--- src/rtl/dest_sel_pipe_pkg.sv ---
// Shared definitions for the write-back destination selector and its
// destination pipeline: default widths, destination-mode encodings and
// the hard-wired zero register.
package dest_sel_pipe_pkg;

  localparam int ADDR_W_DEF   = 5;
  localparam int LINK_REG_DEF = 31;
  localparam int ZERO_REG     = 0;

  // Destination field select carried by the decoder
  typedef enum logic [1:0] {
    DST_RT   = 2'b00,
    DST_RD   = 2'b01,
    DST_LINK = 2'b10,
    DST_RSVD = 2'b11
  } dst_mode_e;

endpackage

--- src/rtl/dest_match.sv ---
// Compares one source register address against every in-flight
// destination and reports whether any stage will write it, plus the
// youngest (lowest-index) matching stage. Address zero never matches.
module dest_match
  import dest_sel_pipe_pkg::*;
#(
  parameter int ADDR_W = ADDR_W_DEF,
  parameter int DEPTH  = 3,
  parameter int STG_W  = 2
) (
  input  logic [DEPTH*ADDR_W-1:0] stage_dst_i,
  input  logic [DEPTH-1:0]        stage_we_i,
  input  logic [ADDR_W-1:0]       src_i,
  output logic                    hit_o,
  output logic [STG_W-1:0]        stage_o
);

  // Scan oldest to youngest so the youngest hit is the last one to land
  always_comb begin
    hit_o   = 1'b0;
    stage_o = '0;
    for (int k = DEPTH - 1; k >= 0; k--) begin
      if (stage_we_i[k] &&
          (stage_dst_i[k*ADDR_W +: ADDR_W] == src_i) &&
          (src_i != ADDR_W'(ZERO_REG))) begin
        hit_o   = 1'b1;
        stage_o = STG_W'(k);
      end
    end
  end

endmodule

--- src/rtl/dest_sel_pipe.sv ---
// Write-back destination selector and destination pipeline.
// Picks rt / rd / link register for the decoding instruction, then carries
// (address, write-enable) through DEPTH stages with hold and bubble control.
// Build option: DEST_FWD_CMP_EN adds source-vs-in-flight comparators for the
// forwarding and hazard units; without it the fwd_* outputs are tied to 0.
module dest_sel_pipe
  import dest_sel_pipe_pkg::*;
#(
  parameter int ADDR_W   = ADDR_W_DEF,
  parameter int DEPTH    = 3,
  parameter int LINK_REG = LINK_REG_DEF,
  localparam int STG_W   = (DEPTH > 1) ? $clog2(DEPTH) : 1
) (
  input  logic                    clk,
  input  logic                    reset,
  input  logic [ADDR_W-1:0]       rt,
  input  logic [ADDR_W-1:0]       rd,
  input  logic [1:0]              dst_mode,
  input  logic                    reg_write,
  input  logic                    hold,
  input  logic                    bubble,
  input  logic [ADDR_W-1:0]       src_a,
  input  logic [ADDR_W-1:0]       src_b,
  output logic [DEPTH*ADDR_W-1:0] stage_dst,
  output logic [DEPTH-1:0]        stage_we,
  output logic [ADDR_W-1:0]       wb_dst,
  output logic                    wb_we,
  output logic                    fwd_a_hit,
  output logic                    fwd_b_hit,
  output logic [STG_W-1:0]        fwd_a_stage,
  output logic [STG_W-1:0]        fwd_b_stage
);

  logic [ADDR_W-1:0] dst_sel;
  logic              we_sel;
  logic [ADDR_W-1:0] dst_q [DEPTH];
  logic [ADDR_W-1:0] dst_d [DEPTH];
  logic [DEPTH-1:0]  we_q;
  logic [DEPTH-1:0]  we_d;

  // Destination select; reserved mode and $0 targets enter as non-writes
  always_comb begin
    unique case (dst_mode_e'(dst_mode))
      DST_RD:   dst_sel = rd;
      DST_LINK: dst_sel = ADDR_W'(LINK_REG);
      default:  dst_sel = rt;
    endcase
    we_sel = reg_write &&
             (dst_mode_e'(dst_mode) != DST_RSVD) &&
             (dst_sel != ADDR_W'(ZERO_REG));
  end

  // Next-state: hold freezes everything, otherwise shift with a bubble or new entry
  always_comb begin
    dst_d = dst_q;
    we_d  = we_q;
    if (!hold) begin
      dst_d[0] = bubble ? '0   : dst_sel;
      we_d[0]  = bubble ? 1'b0 : we_sel;
      for (int k = 1; k < DEPTH; k++) begin
        dst_d[k] = dst_q[k-1];
        we_d[k]  = we_q[k-1];
      end
    end
  end

  // Stage registers; reset clears every in-flight write
  always_ff @(posedge clk) begin
    if (reset) begin
      for (int k = 0; k < DEPTH; k++) begin
        dst_q[k] <= '0;
      end
      we_q <= '0;
    end else begin
      dst_q <= dst_d;
      we_q  <= we_d;
    end
  end

  // Flatten stage registers onto the output bus
  always_comb begin
    for (int k = 0; k < DEPTH; k++) begin
      stage_dst[k*ADDR_W +: ADDR_W] = dst_q[k];
    end
  end

  assign stage_we = we_q;
  assign wb_dst   = dst_q[DEPTH-1];
  assign wb_we    = we_q[DEPTH-1];

`ifdef DEST_FWD_CMP_EN
  dest_match #(
    .ADDR_W (ADDR_W),
    .DEPTH  (DEPTH),
    .STG_W  (STG_W)
  ) u_match_a (
    .stage_dst_i (stage_dst),
    .stage_we_i  (we_q),
    .src_i       (src_a),
    .hit_o       (fwd_a_hit),
    .stage_o     (fwd_a_stage)
  );

  dest_match #(
    .ADDR_W (ADDR_W),
    .DEPTH  (DEPTH),
    .STG_W  (STG_W)
  ) u_match_b (
    .stage_dst_i (stage_dst),
    .stage_we_i  (we_q),
    .src_i       (src_b),
    .hit_o       (fwd_b_hit),
    .stage_o     (fwd_b_stage)
  );
`else
  logic unused_src;
  assign unused_src  = ^{src_a, src_b};
  assign fwd_a_hit   = 1'b0;
  assign fwd_b_hit   = 1'b0;
  assign fwd_a_stage = '0;
  assign fwd_b_stage = '0;
`endif

endmodule

--- config.mk ---
export PLATFORM = asap7
export DESIGN_NAME = dest_sel_pipe
export DESIGN_NICKNAME = d
export VERILOG_FILES = /design/src/rtl/dest_sel_pipe_pkg.sv /design/src/rtl/dest_match.sv /design/src/rtl/dest_sel_pipe.sv
export SDC_FILE = /design/constraint.sdc
export NUM_CORES = 1
export LEC_CHECK = 0
export ABC_CLOCK_PERIOD_IN_PS = 130
export CAP_MARGIN = 25
export CORE_MARGIN = 2.5
export CORE_UTILIZATION = 36
export CORNER = BC
export CTS_BUF_LIST = BUFx8_ASAP7_75t_R
export CTS_CLUSTER_SIZE = 30
export DETAILED_ROUTE_END_ITERATION = 10
export DONT_BUFFER_PORTS = 1
export HOLD_SLACK_MARGIN = 15.0
export RECOVER_POWER = 50
export SLEW_MARGIN = 0
export SYNTH_ARGS = -nofsm -noshare
export SYNTH_HDL_FRONTEND = slang
export SYNTH_SLANG_ARGS = --single-unit
--- constraint.sdc ---
# times in ps, capacitances in fF
create_clock -name clk -period 130 [get_ports clk]
set_input_delay 13 -clock clk [delete_from_list [all_inputs] [get_ports clk]]
set_output_delay 13 -clock clk [all_outputs]
set_load 2 [all_outputs]
Word level (Yosys, flattened, before mapping)

Index checks and enable logic that the tools add are counted.

Flip-flop bits (word level): 18
Bits of input ports: 27
Output and inout port bits: 30
Logic and storage cells: 13

Eq/ne operators: 3
Mux-type cells: 3
Reductions and logical operators: 3

Operators with widths:

| kind                                                | number |
|---|---|
| one-hot mux 5 bit (2 select lines)                  | 1 |
| 2-to-1 mux 5 bit                                    | 1 |
| nonzero test 5 bit                                  | 1 |
| equality test 2 x 1 -> 1 bit, second input constant | 1 |
| equality test 2 bit, second input constant          | 1 |
| logical AND 1 bit                                   | 2 |
| inequality test 2 bit, second input constant        | 1 |
| 2-to-1 mux 1 bit                                    | 1 |

Logic depth before layout (Yosys ltp)

Gate-level depths: netlist (run 1).

Depth in word-level cells: 5
Gate-level depth with buffers: 5
Gate-level depth less buffers: 4

Worst setup path before layout (run 1)

No wires, ideal clock.

Path kind: reg-to-reg
Start point: register stage_we[0] (netlist name)
End point: register we_q[0], in the netlist stage_we[0]
Setup time: 15.1 ps
Arrival time: 101.1 ps
Data required time: 114.9 ps
Path slack: 13.8 ps
Cell stages (with the launch flop): 5
Path buffers: 0
Clock period less this slack: 116.2 ps
Cells stage by stage: DFFHQNx1 INVx1 AO32x1 AND2x2 OA31x2

RTL lines:

| element              | RTL line            | source |
|---|---|---|
| to (signal assigned) | dest_sel_pipe.sv:76 | `we_q <= we_d;` |
| to (decl)            | dest_sel_pipe.sv:38 | `logic [DEPTH-1:0] we_q;` |

==> results of run 1 <==
-- per-stage QoR --
stage / setup slack, ps / hold WS, ps / cell area (µm²) / instances
3_3_place_gp: 15.8 / 8.02 / 15.0 / 163
3_5_place_dp: 14.3 / 8.09 / 15.0 / 163
4_1_cts: 7.38 / 17.1 / 16.4 / 179
6_report: 8.52 / 16.9 / 16.4 / 179
2_1_floorplan: 13.8 / 7.73 / 15.1 / 135
5_1_grt: 4.30 / 16.5 / 16.4 / 179
-- state kept, by name (all words and copies together) (netlist names) --
register / count
stage_dst: 10
wb_dst: 5
stage_we: 3
-- kinds of logic after synthesis --
group | count (synthesis) | share of synthesized area
buf+inv | 43 | 0.182
flops | 18 | 0.352
simple gates | 37 | 0.227
compound gates | 31 | 0.236
other cells | 1 | 0.00294
-- routing by layer --
layer,global-route usage,part of all wire,wire [µm],up-vias
M7,0,0,0,-
M6,0,0,0,0
M5,0.0146,0.056,18,0
M4,0.0353,0.22,72,24
M3,0.0462,0.36,115,79
M2,0.0565,0.36,116,491
M1,-,-,-,415
-- report_power, final --
| group | switching, µW | total [µW] | internal [µW] |
|---|---|---|---|
| logic | 47.0 | 88.4 | 41.3 |
| clock network | 63.3 | 168 | 105 |
| registers | 6.55 | 230 | 223 |
-- worst max-delay path: cells and delay by family, from the launching register on --
kind | cells | cell delay [ps]
buf+inv | 2 | 25
compound gates | 2 | 41
simple gates | 1 | 15
flops | 1 | 34
-- final timing paths --
kind / startpoint / end / depth (start not counted)
min: rt[2] / stage_dst[2]$_SDFFE_PP0N_ / 3
max: stage_we[0]$_SDFFE_PP0N_ / stage_we[0]$_SDFFE_PP0N_ / 5
max reg2reg: stage_we[0]$_SDFFE_PP0N_ / stage_we[0]$_SDFFE_PP0N_ / 5
min reg2reg: stage_we[0]$_SDFFE_PP0N_ / stage_we[1]$_SDFFE_PP0N_ / 2
-- what timing repair did --
| item | 4_1_cts | 5_1_grt |
|---|---|---|
| gates resized for setup | 0 | 0 |
| endpoints found under the setup margin | 0 | 0 |
| hold buffers | 13 | 0 |
| hold endpoints to repair | 18 | 0 |
-- cells in the final DEF (no fill, tap or decap) --
master and instances:
INVx1 22, DFFHQNx1 18, OA211x2 17, NAND2x1 14, BUFx2 13, AND2x2 9, OR4x1 6, OA21x2 6
TIELOx1 6, AO21x1 4, NOR2x1 3, OR3x1 3, BUFx8 3, AO32x1 2, INVx3 1, INVx5 1
AND3x1 1, NAND2x2 1, OA31x2 1, AOI21x1 1, BUFx3 1
-- area by class of cell --
type	instances	area, µm²	area share
multi-input combinational	68	6.90	0.419
tap	46	1.34	0.0816
timing repair buffer	14	1.04	0.0629
sequential	18	5.25	0.319
tie	6	0.262	0.0160
inverter	24	1.14	0.0691
clock buffer	3	0.525	0.0319
==> summary.md, run 1 <==
| Metric | Value |
|---|---|
| Status | `finished clean` |
| Least-Margin Pin Slew | `about 95 ps` |
| Setup TNS | `0 ps` |
| Routed WL | `between 300 and 400 µm` |
| Most used flip-flop cell after synthesis | `DFFHQNx1` |
| Skew final | `~0.59 ps` |
| Synth area leader | `DFFHQNx1` |
| CP peak stage delay | `34 ps` |
| Layout fillers | `207` |
| Worst slew margin | `0.704` |
| Fin util | `0.416` |
| Die height | `roughly 11 µm` |
| Worst Path Required | `about 160 ps` |
| Post-Syn Instances | `130` |
| Worst hold path class | `in -> reg` |
| CTS Buf Count | `3` |
| Syn. warnings | `1` |
| Final hold violations | `0` |
| Most instantiated cells after synthesis | `INVx1, DFFHQNx1, OA211x2` |
| DR vias/cell | `roughly 5.6` |
| Die W | `11.4 µm` |
| Total global-route track usage | `0.0303` |
| Longest Clk Path Bufs | `2` |
| Worst vdd ir | `~7200 µV` |
| Share of layout cells above drive strength 1 | `0.398` |
| Startpoint Class | `register` |
| Maxcap violations | `0` |
| Synth Register Bits | `18` |
| Fmax | `8230 MHz` |
| Initial drt markers | `15` |
| Post-route DRC violation count | `0` |
| I/O pins | `between 50 and 60` |
| Final Cycle Share | `0.934` |
| Clock Tree Root | `BUFx8` |
| Via count of the first global-routing pass | `between 900 and 1k` |
| Top post-synthesis cells by area | `DFFHQNx1, OA211x2, NAND2x1` |
| Finish-stage setup viols | `0` |
| Pre-antenna DRT Iters | `2` |
| WL/cell | `~1.8 µm` |
| Die ar. | `approximately 130 µm²` |
| Slowest CP cell | `DFFHQNx1` |
| Crit Path Class | `reg -> reg` |
| Final period demand of the worst path | `~120 ps` |
| Via count | `~1.0k` |
| Starting Density | `0.377` |
| Clock Latency Late Sink | `33 ps` |
| R2R Setup Slk | `around 8.5 ps` |
| RSZ-0062 raised after global routing | `false` |
| Cells along the critical path | `INVx1, AO32x1, AND2x2, OA31x2, BUFx2` |
| GR Overflow Total | `0` |
| Clock Sinks | `18` |
| Avg Inst Size Synth | `roughly 0.11 µm²` |
| Syn-to-layout area delta | `10.4%` |
| Gp weighted congestion | `0.503` |
| Setup bufs post-CTS | `0` |
| Synth async-reset ratio | `0` |
| Antenna diodes | `0` |
| Antenna Nets Post-Route | `0` |
| Core ar. | `slightly below 40 µm²` |
| Pwr dens | `between 20000 and 30000 mW/mm²` |
| H-tree depth | `1` |
| Synth cell types | `21` |
| Largest net degree at the start of global routing | `33` |
| Setup crit end kind | `register` |
| Post-synthesis cell area | `between 10 and 15 µm²` |
| NumNets Final | `about 160` |
| Dpl hpwl | `256 µm` |
| Slew Limit Fails | `0` |
| Most common cell in the netlist | `INVx1` |
| Synth top area share | `0.352` |
| Total power | `between 400 and 500 µW` |
| Clock Pin Slew Worst Setup and Hold Paths | `a little over 10 ps` |
| Leakage | `slightly below 0.01 µW` |
| CTS tree | `built` |
| Core Rows | `23` |
| Post-synthesis sequential area ratio | `0.352` |
| Worst-path maximum fanout | `4` |
| I/O Buffers | `0` |
| Arr. time, crit path | `148 ps` |
| First-pass GRT wire length | `around 500 µm` |
Power figures use the tool's default switching activity.
==> run 2, diff against run 1 <==
GPL_TIMING_DRIVEN = 0   (was unset)
==> summary.md, run 2 (same netlist as run 1, synthesis figures left out) <==
| Metric | Value |
|---|---|
| Status | `finished clean` |
| Die height | `11.4 µm (unchanged)` |
| Setup TNS | `0 ps (unchanged)` |
| Worst vdd ir | `7430 µV (+2.6%)` |
| Final worst setup slack | `8.49 ps (-0.0312 ps)` |
| Share of layout cells above drive strength 1 | `0.463 (+0.0646)` |
| Worst hold path class | `in -> reg` |
| Die W | `11.4 µm (unchanged)` |
| Starting Density | `0.377 (unchanged)` |
| I/O Buffers | `0 (unchanged)` |
| Total global-route track usage | `0.0318 (+0.00150)` |
| Fmax | `8230 MHz (about the same)` |
| Clock Sinks | `18 (unchanged)` |
| Wl on M2 | `117 µm (+0.86%)` |
| Die ar. | `131 µm² (unchanged)` |
| Skew final | `0.975 ps (+0.381 ps)` |
| RSZ-0062 raised after global routing | `false` |
| Total power | `543 µW (+12%)` |
| Crit Path Class | `reg -> out` |
| Finish-stage setup viols | `0 (unchanged)` |
| Syn-to-layout area delta | `20.1%` |
| Final hold violations | `0 (unchanged)` |
| Max reg flops | `10 (unchanged)` |
| First-pass GRT wire length | `534 µm (+6.8%)` |
| Final period demand of the worst path | `122 ps (+0.0312 ps)` |
| R2R Setup Slk | `15 ps (+6 ps)` |
| Reg2Reg Depth | `4 (-1)` |
| Via count | `1098 (+8.8%)` |
| Largest net degree at the start of global routing | `11 (-67%)` |
| Delay-heaviest family, CP | `flip-flops` |
| Commonest non-fill, non-tap cell in the layout | `BUFx2` |
| Leakage | `0.0109 µW (+12%)` |
| Antenna diodes | `0 (unchanged)` |
| H-tree depth | `1 (unchanged)` |
| Gp weighted congestion | `0.489 (-2.7%)` |
| Arr. time, crit path | `109 ps (-39 ps)` |
| Clock Tree Root | `BUFx8` |
| Hold EP | `stage_dst[4]$_SDFFE_PP0N_` |
| Commonest cells after routing, fill and taps aside | `BUFx2, INVx1, DFFHQNx1` |
| Cells along the critical path | `INVx1, BUFx2` |
| CP peak stage delay | `39 ps (+6 ps)` |
| Setup crit end kind | `output port` |
| Initial drt markers | `54 (+39)` |
| Routed WL | `344 µm (+6.8%)` |
| Pre-antenna DRT Iters | `3 (+1)` |
| CTS Buf Count | `3 (unchanged)` |
| GR Overflow Total | `0 (unchanged)` |
| Startpoint Class | `register` |
| CP bufs+invs | `2 (unchanged)` |
| Clock Latency Late Sink | `33 ps (about the same)` |
| Clock Pin Slew Worst Setup and Hold Paths | `11 ps (about the same)` |
| Slowest CP cell | `DFFHQNx1` |
| Maxcap violations | `0 (unchanged)` |
| Core Rows | `23 (unchanged)` |
| Least-Margin Pin Slew | `34.7 ps (-60.2 ps)` |
| Fin util | `0.452 (+0.0365)` |
| Dpl hpwl | `294 µm (+15%)` |
| Worst slew margin | `0.892 (+0.188)` |
| I/O pins | `57 (unchanged)` |
| Worst Path Required | `117 ps (-39 ps)` |
| Longest Clk Path Bufs | `2 (unchanged)` |
| Pwr dens | `30400 mW/mm² (+2.7%)` |
| Core ar. | `39.6 µm² (unchanged)` |
| Post-Place Worst Slack | `7.77 ps (-6.53 ps)` |
| R2R Path End | `stage_we[0]$_SDFFE_PP0N_` |
| CTS tree | `built` |
| WL/cell | `1.76 µm (-1.9%)` |
| Wire length on M4 | `85 µm (+18%)` |
| Layout fillers | `234 (+13%)` |
| Wire length on M3 | `120 µm (+4.3%)` |
| Post-route DRC violation count | `0 (unchanged)` |
| Final Cycle Share | `0.935 (about the same)` |
| Hold path start | `bubble` |
| NumNets Final | `177 (+9.3%)` |
| Via count of the first global-routing pass | `1034 (+10%)` |
| Antenna Nets Post-Route | `0 (unchanged)` |
| Worst R2R Start | `stage_we[0]$_SDFFE_PP0N_` |
| Slew Limit Fails | `0 (unchanged)` |
| DR vias/cell | `5.63 (-0.11%)` |
| Worst-path maximum fanout | `2 (-2)` |
| Worst Hold Path Cells | `3 (unchanged)` |
[run 2: how the worst max path moves through the flow]
| stage | from | endpoint | slack (ps) | depth (start not counted) |
|---|---|---|---|---|
| floorplan | stage_we[0]$_SDFFE_PP0N_ | stage_we[0]$_SDFFE_PP0N_ | 14 | 4 |
| global placement | stage_we[0]$_SDFFE_PP0N_ | stage_we[0]$_SDFFE_PP0N_ | 8 | 4 |
| detailed placement | stage_we[0]$_SDFFE_PP0N_ | stage_we[0]$_SDFFE_PP0N_ | 8 | 4 |
| CTS | wb_dst[1]$_SDFFE_PP0N_ | wb_dst[1] | 7 | 2 |
| global route | wb_dst[1]$_SDFFE_PP0N_ | wb_dst[1] | 4 | 2 |
| finish | wb_dst[1]$_SDFFE_PP0N_ | wb_dst[1] | 8 | 2 |
[run 2: per-layer routing]
metal,track usage,up-vias,part of all wire
M2,0.0570,546,0.34
M3,0.0480,90,0.35
M6,0,0,0
M7,0,-,0
M4,0.0383,16,0.25
M1,-,446,-
M5,0.0174,0,0.061
[run 2: repair_timing]
action                                 CTS  global route
hold buffers                            10             0
resized for setup                        0             0
setup buffers                            0             0
endpoints found under the hold margin    8             0
[run 2: tightest hold or removal path, stage by stage]
cell and delay, ps:
NOR2x1 7, OA211x2 25, OA21x2 16
[run 2: report_power, final]
group | switching [µW] | leakage (µW) | total [µW] | internal (µW)
registers | 6.59 | 0.00292 | 229 | 223
clock network | 68.9 | 0.000609 | 208 | 139
logic | 54.6 | 0.00734 | 106 | 51.2
total | 130 | 0.0109 | 543 | 413
[run 2: final cells by class]
type | instances | area [µm²] | share of cell area
plain buffers | 19 | 1.57 | 0.0880
clock buffers | 4 | 0.700 | 0.0391
inverters | 24 | 1.14 | 0.0636
multi-input cells | 68 | 6.90 | 0.385
flip-flops and latches | 18 | 5.25 | 0.293
well taps | 46 | 1.34 | 0.0750
tie cells | 6 | 0.262 | 0.0147
repair buffers | 10 | 0.729 | 0.0407
[run 2: through the flow]
stage | cell area [µm²] | std cells | hold WS (ps)
after floorplan | 15.1 | 135 | 7.73
after global placement | 16.5 | 181 | 8.08
after detailed placement | 16.5 | 181 | 8.11
after CTS | 17.9 | 195 | 16.4
after global routing | 17.9 | 195 | 17.2
final | 17.9 | 195 | 16.7
==> run 3, diff against run 2 <==
MAX_ROUTING_LAYER = M5   (was unset)
==> summary.md, run 3 (same netlist as run 1, synthesis figures left out) <==
| Metric | Value |
|---|---|
| Status | `finished clean` |
| Final Cycle Share | `0.932 (-0.00232)` |
| Routed WL | `344 µm (unchanged)` |
| Crit Path Class | `reg -> out` |
| Finish-stage setup viols | `0 (unchanged)` |
| Setup bufs post-CTS | `0 (unchanged)` |
| Fmax | `8250 MHz (+0.25%)` |
| First-pass GRT wire length | `534 µm (unchanged)` |
| Largest net degree at the start of global routing | `11 (unchanged)` |
| Gp weighted congestion | `0.540 (+10%)` |
| WL/cell | `1.76 µm (unchanged)` |
| Combinational share of power | `0.195 (about the same)` |
| Fin util | `0.452 (unchanged)` |
| CTS tree | `built` |
| H-tree depth | `1 (unchanged)` |
| # placed instances | `181 (unchanged)` |
| Worst R2R Start | `stage_we[0]$_SDFFE_PP0N_` |
| Maxcap violations | `0 (unchanged)` |
| Worst Path Required | `117 ps (about the same)` |
| R2R Setup Slk | `14 ps (about the same)` |
| Clock Pin Slew Worst Setup and Hold Paths | `11 ps (about the same)` |
| Startpoint Class | `register` |
| Worst vdd ir | `7420 µV (-0.14%)` |
| Skew final | `0.826 ps (-0.148 ps)` |
| Longest Clk Path Bufs | `2 (unchanged)` |
| Clock network power share | `0.383 (about the same)` |
| Leakage | `0.0109 µW (unchanged)` |
| RSZ-0062 raised after global routing | `false` |
| Clock Sinks | `18 (unchanged)` |
| Cells along the critical path | `INVx1, BUFx2` |
| Via count of the first global-routing pass | `1035 (+0.097%)` |
| Die ar. | `131 µm² (unchanged)` |
| Cell Int Power | `413 µW (about the same)` |
| Slowest CP cell | `DFFHQNx1` |
| Clock Latency Late Sink | `33 ps (about the same)` |
| Hold path start | `bubble` |
| Starting Density | `0.377 (unchanged)` |
| Via count | `1083 (-1.4%)` |
| Post-route DRC violation count | `0 (unchanged)` |
| Share of layout cells above drive strength 1 | `0.463 (unchanged)` |
| Initial drt markers | `49 (-9.3%)` |
| CTS Buf Count | `3 (unchanged)` |
| Antenna diodes | `0 (unchanged)` |
| Clock Tree Root | `BUFx8` |
| Total global-route track usage | `0.0414 (+0.00959)` |
| Final hold violations | `0 (unchanged)` |
| I/O Buffers | `0 (unchanged)` |
| Worst Setup SP | `wb_dst[1]$_SDFFE_PP0N_` |
| Post-Layout Cell Count | `195 (unchanged)` |
| Least-Margin Pin Slew | `34.4 ps (-0.290 ps)` |
| Setup crit end kind | `output port` |
| Die height | `11.4 µm (unchanged)` |
| Pre-antenna DRT Iters | `3 (unchanged)` |
| GR Overflow Total | `0 (unchanged)` |
| Sequential share of power | `0.423 (about the same)` |
| I/O pins | `57 (unchanged)` |
| Die W | `11.4 µm (unchanged)` |
| Slew Limit Fails | `0 (unchanged)` |
| Core Rows | `23 (unchanged)` |
| Antenna Nets Post-Route | `0 (unchanged)` |
| Arr. time, crit path | `108 ps (about the same)` |
| NumNets Final | `177 (unchanged)` |
| Max reg flops | `10 (unchanged)` |
| Worst slew margin | `0.893 (+0.000906)` |
| Final period demand of the worst path | `121 ps (-0.301 ps)` |
| Core ar. | `39.6 µm² (unchanged)` |
| Commonest cells after routing, fill and taps aside | `BUFx2, INVx1, DFFHQNx1` |
| Layout fillers | `234 (unchanged)` |
| Dpl hpwl | `294 µm (unchanged)` |
| Pwr dens | `30400 mW/mm² (about the same)` |
| Commonest non-fill, non-tap cell in the layout | `BUFx2` |
| Worst-path maximum fanout | `2 (unchanged)` |
| DR vias/cell | `5.55 (-1.4%)` |
| CP peak stage delay | `39 ps (about the same)` |
| Worst hold path class | `in -> reg` |
| Syn-to-layout area delta | `20.1% (unchanged)` |
| Net Sw Frac | `0.240 (about the same)` |
| Setup TNS | `0 ps (unchanged)` |
| P_sw | `130 µW (about the same)` |
-- run 3: area by class of cell --
| class | instances | area (µm²) | share of cell area |
|---|---|---|---|
| Buffer | 19 | 1.57 | 0.0880 |
| Clock buffer | 4 | 0.700 | 0.0391 |
| Inverter | 24 | 1.14 | 0.0636 |
| Multi-Input combinational cell | 68 | 6.90 | 0.385 |
| Sequential cell | 18 | 5.25 | 0.293 |
| Tap cell | 46 | 1.34 | 0.0750 |
| Tie cell | 6 | 0.262 | 0.0147 |
| Timing Repair Buffer | 10 | 0.729 | 0.0407 |
-- run 3: worst paths after layout --
path	end	cells past startpoint
hold reg to reg	stage_we[1]$_SDFFE_PP0N_	2
setup / recovery	wb_dst[1]	2
setup reg to reg	stage_we[0]$_SDFFE_PP0N_	4
hold / removal	stage_dst[4]$_SDFFE_PP0N_	3
-- run 3: per-stage QoR --
step / instance area [µm²] / total power, µW / worst slack [ps] / hold WS [ps]
floorplan: 15.1 / 326 / 13.8 / 7.73
global placement: 16.5 / 334 / 7.73 / 8.09
detailed placement: 16.5 / 335 / 7.76 / 8.12
CTS: 17.9 / 547 / 7.27 / 16.4
global route: 17.9 / 559 / 4.28 / 17.2
finish: 17.9 / 543 / 8.79 / 16.2
-- run 3: metal layers --
| layer | up-vias | part of all wire | routed length [µm] | global-route usage |
|---|---|---|---|---|
| M1 | 446 | - | - | - |
| M4 | 16 | 0.24 | 82 | 0.0377 |
| M5 | 0 | 0.049 | 17 | 0.0153 |
| M3 | 93 | 0.36 | 123 | 0.0496 |
| M2 | 528 | 0.35 | 120 | 0.0575 |
| M7 | - | 0 | 0 | - |
| M6 | 0 | 0 | 0 | - |
-- run 3: what timing repair did --
action | CTS | global route
hold buffers | 10 | 0
resized for setup | 0 | 0
hold endpoints to repair | 8 | 0
setup endpoints to repair | 0 | 0
-- run 3: critical path, delay by kind of cell, from the launching register on --
kind,cells,cell delay [ps]
buf+inv,2,35
flops,1,39
-- run 3: power by group through the flow --
stage,clock network [µW],logic (µW),registers [µW]
after floorplan,0,90.9,235
after global placement,0,99.1,235
after detailed placement,0,99.6,235
after CTS,210,107,230
after global routing,216,113,230
final,208,106,229
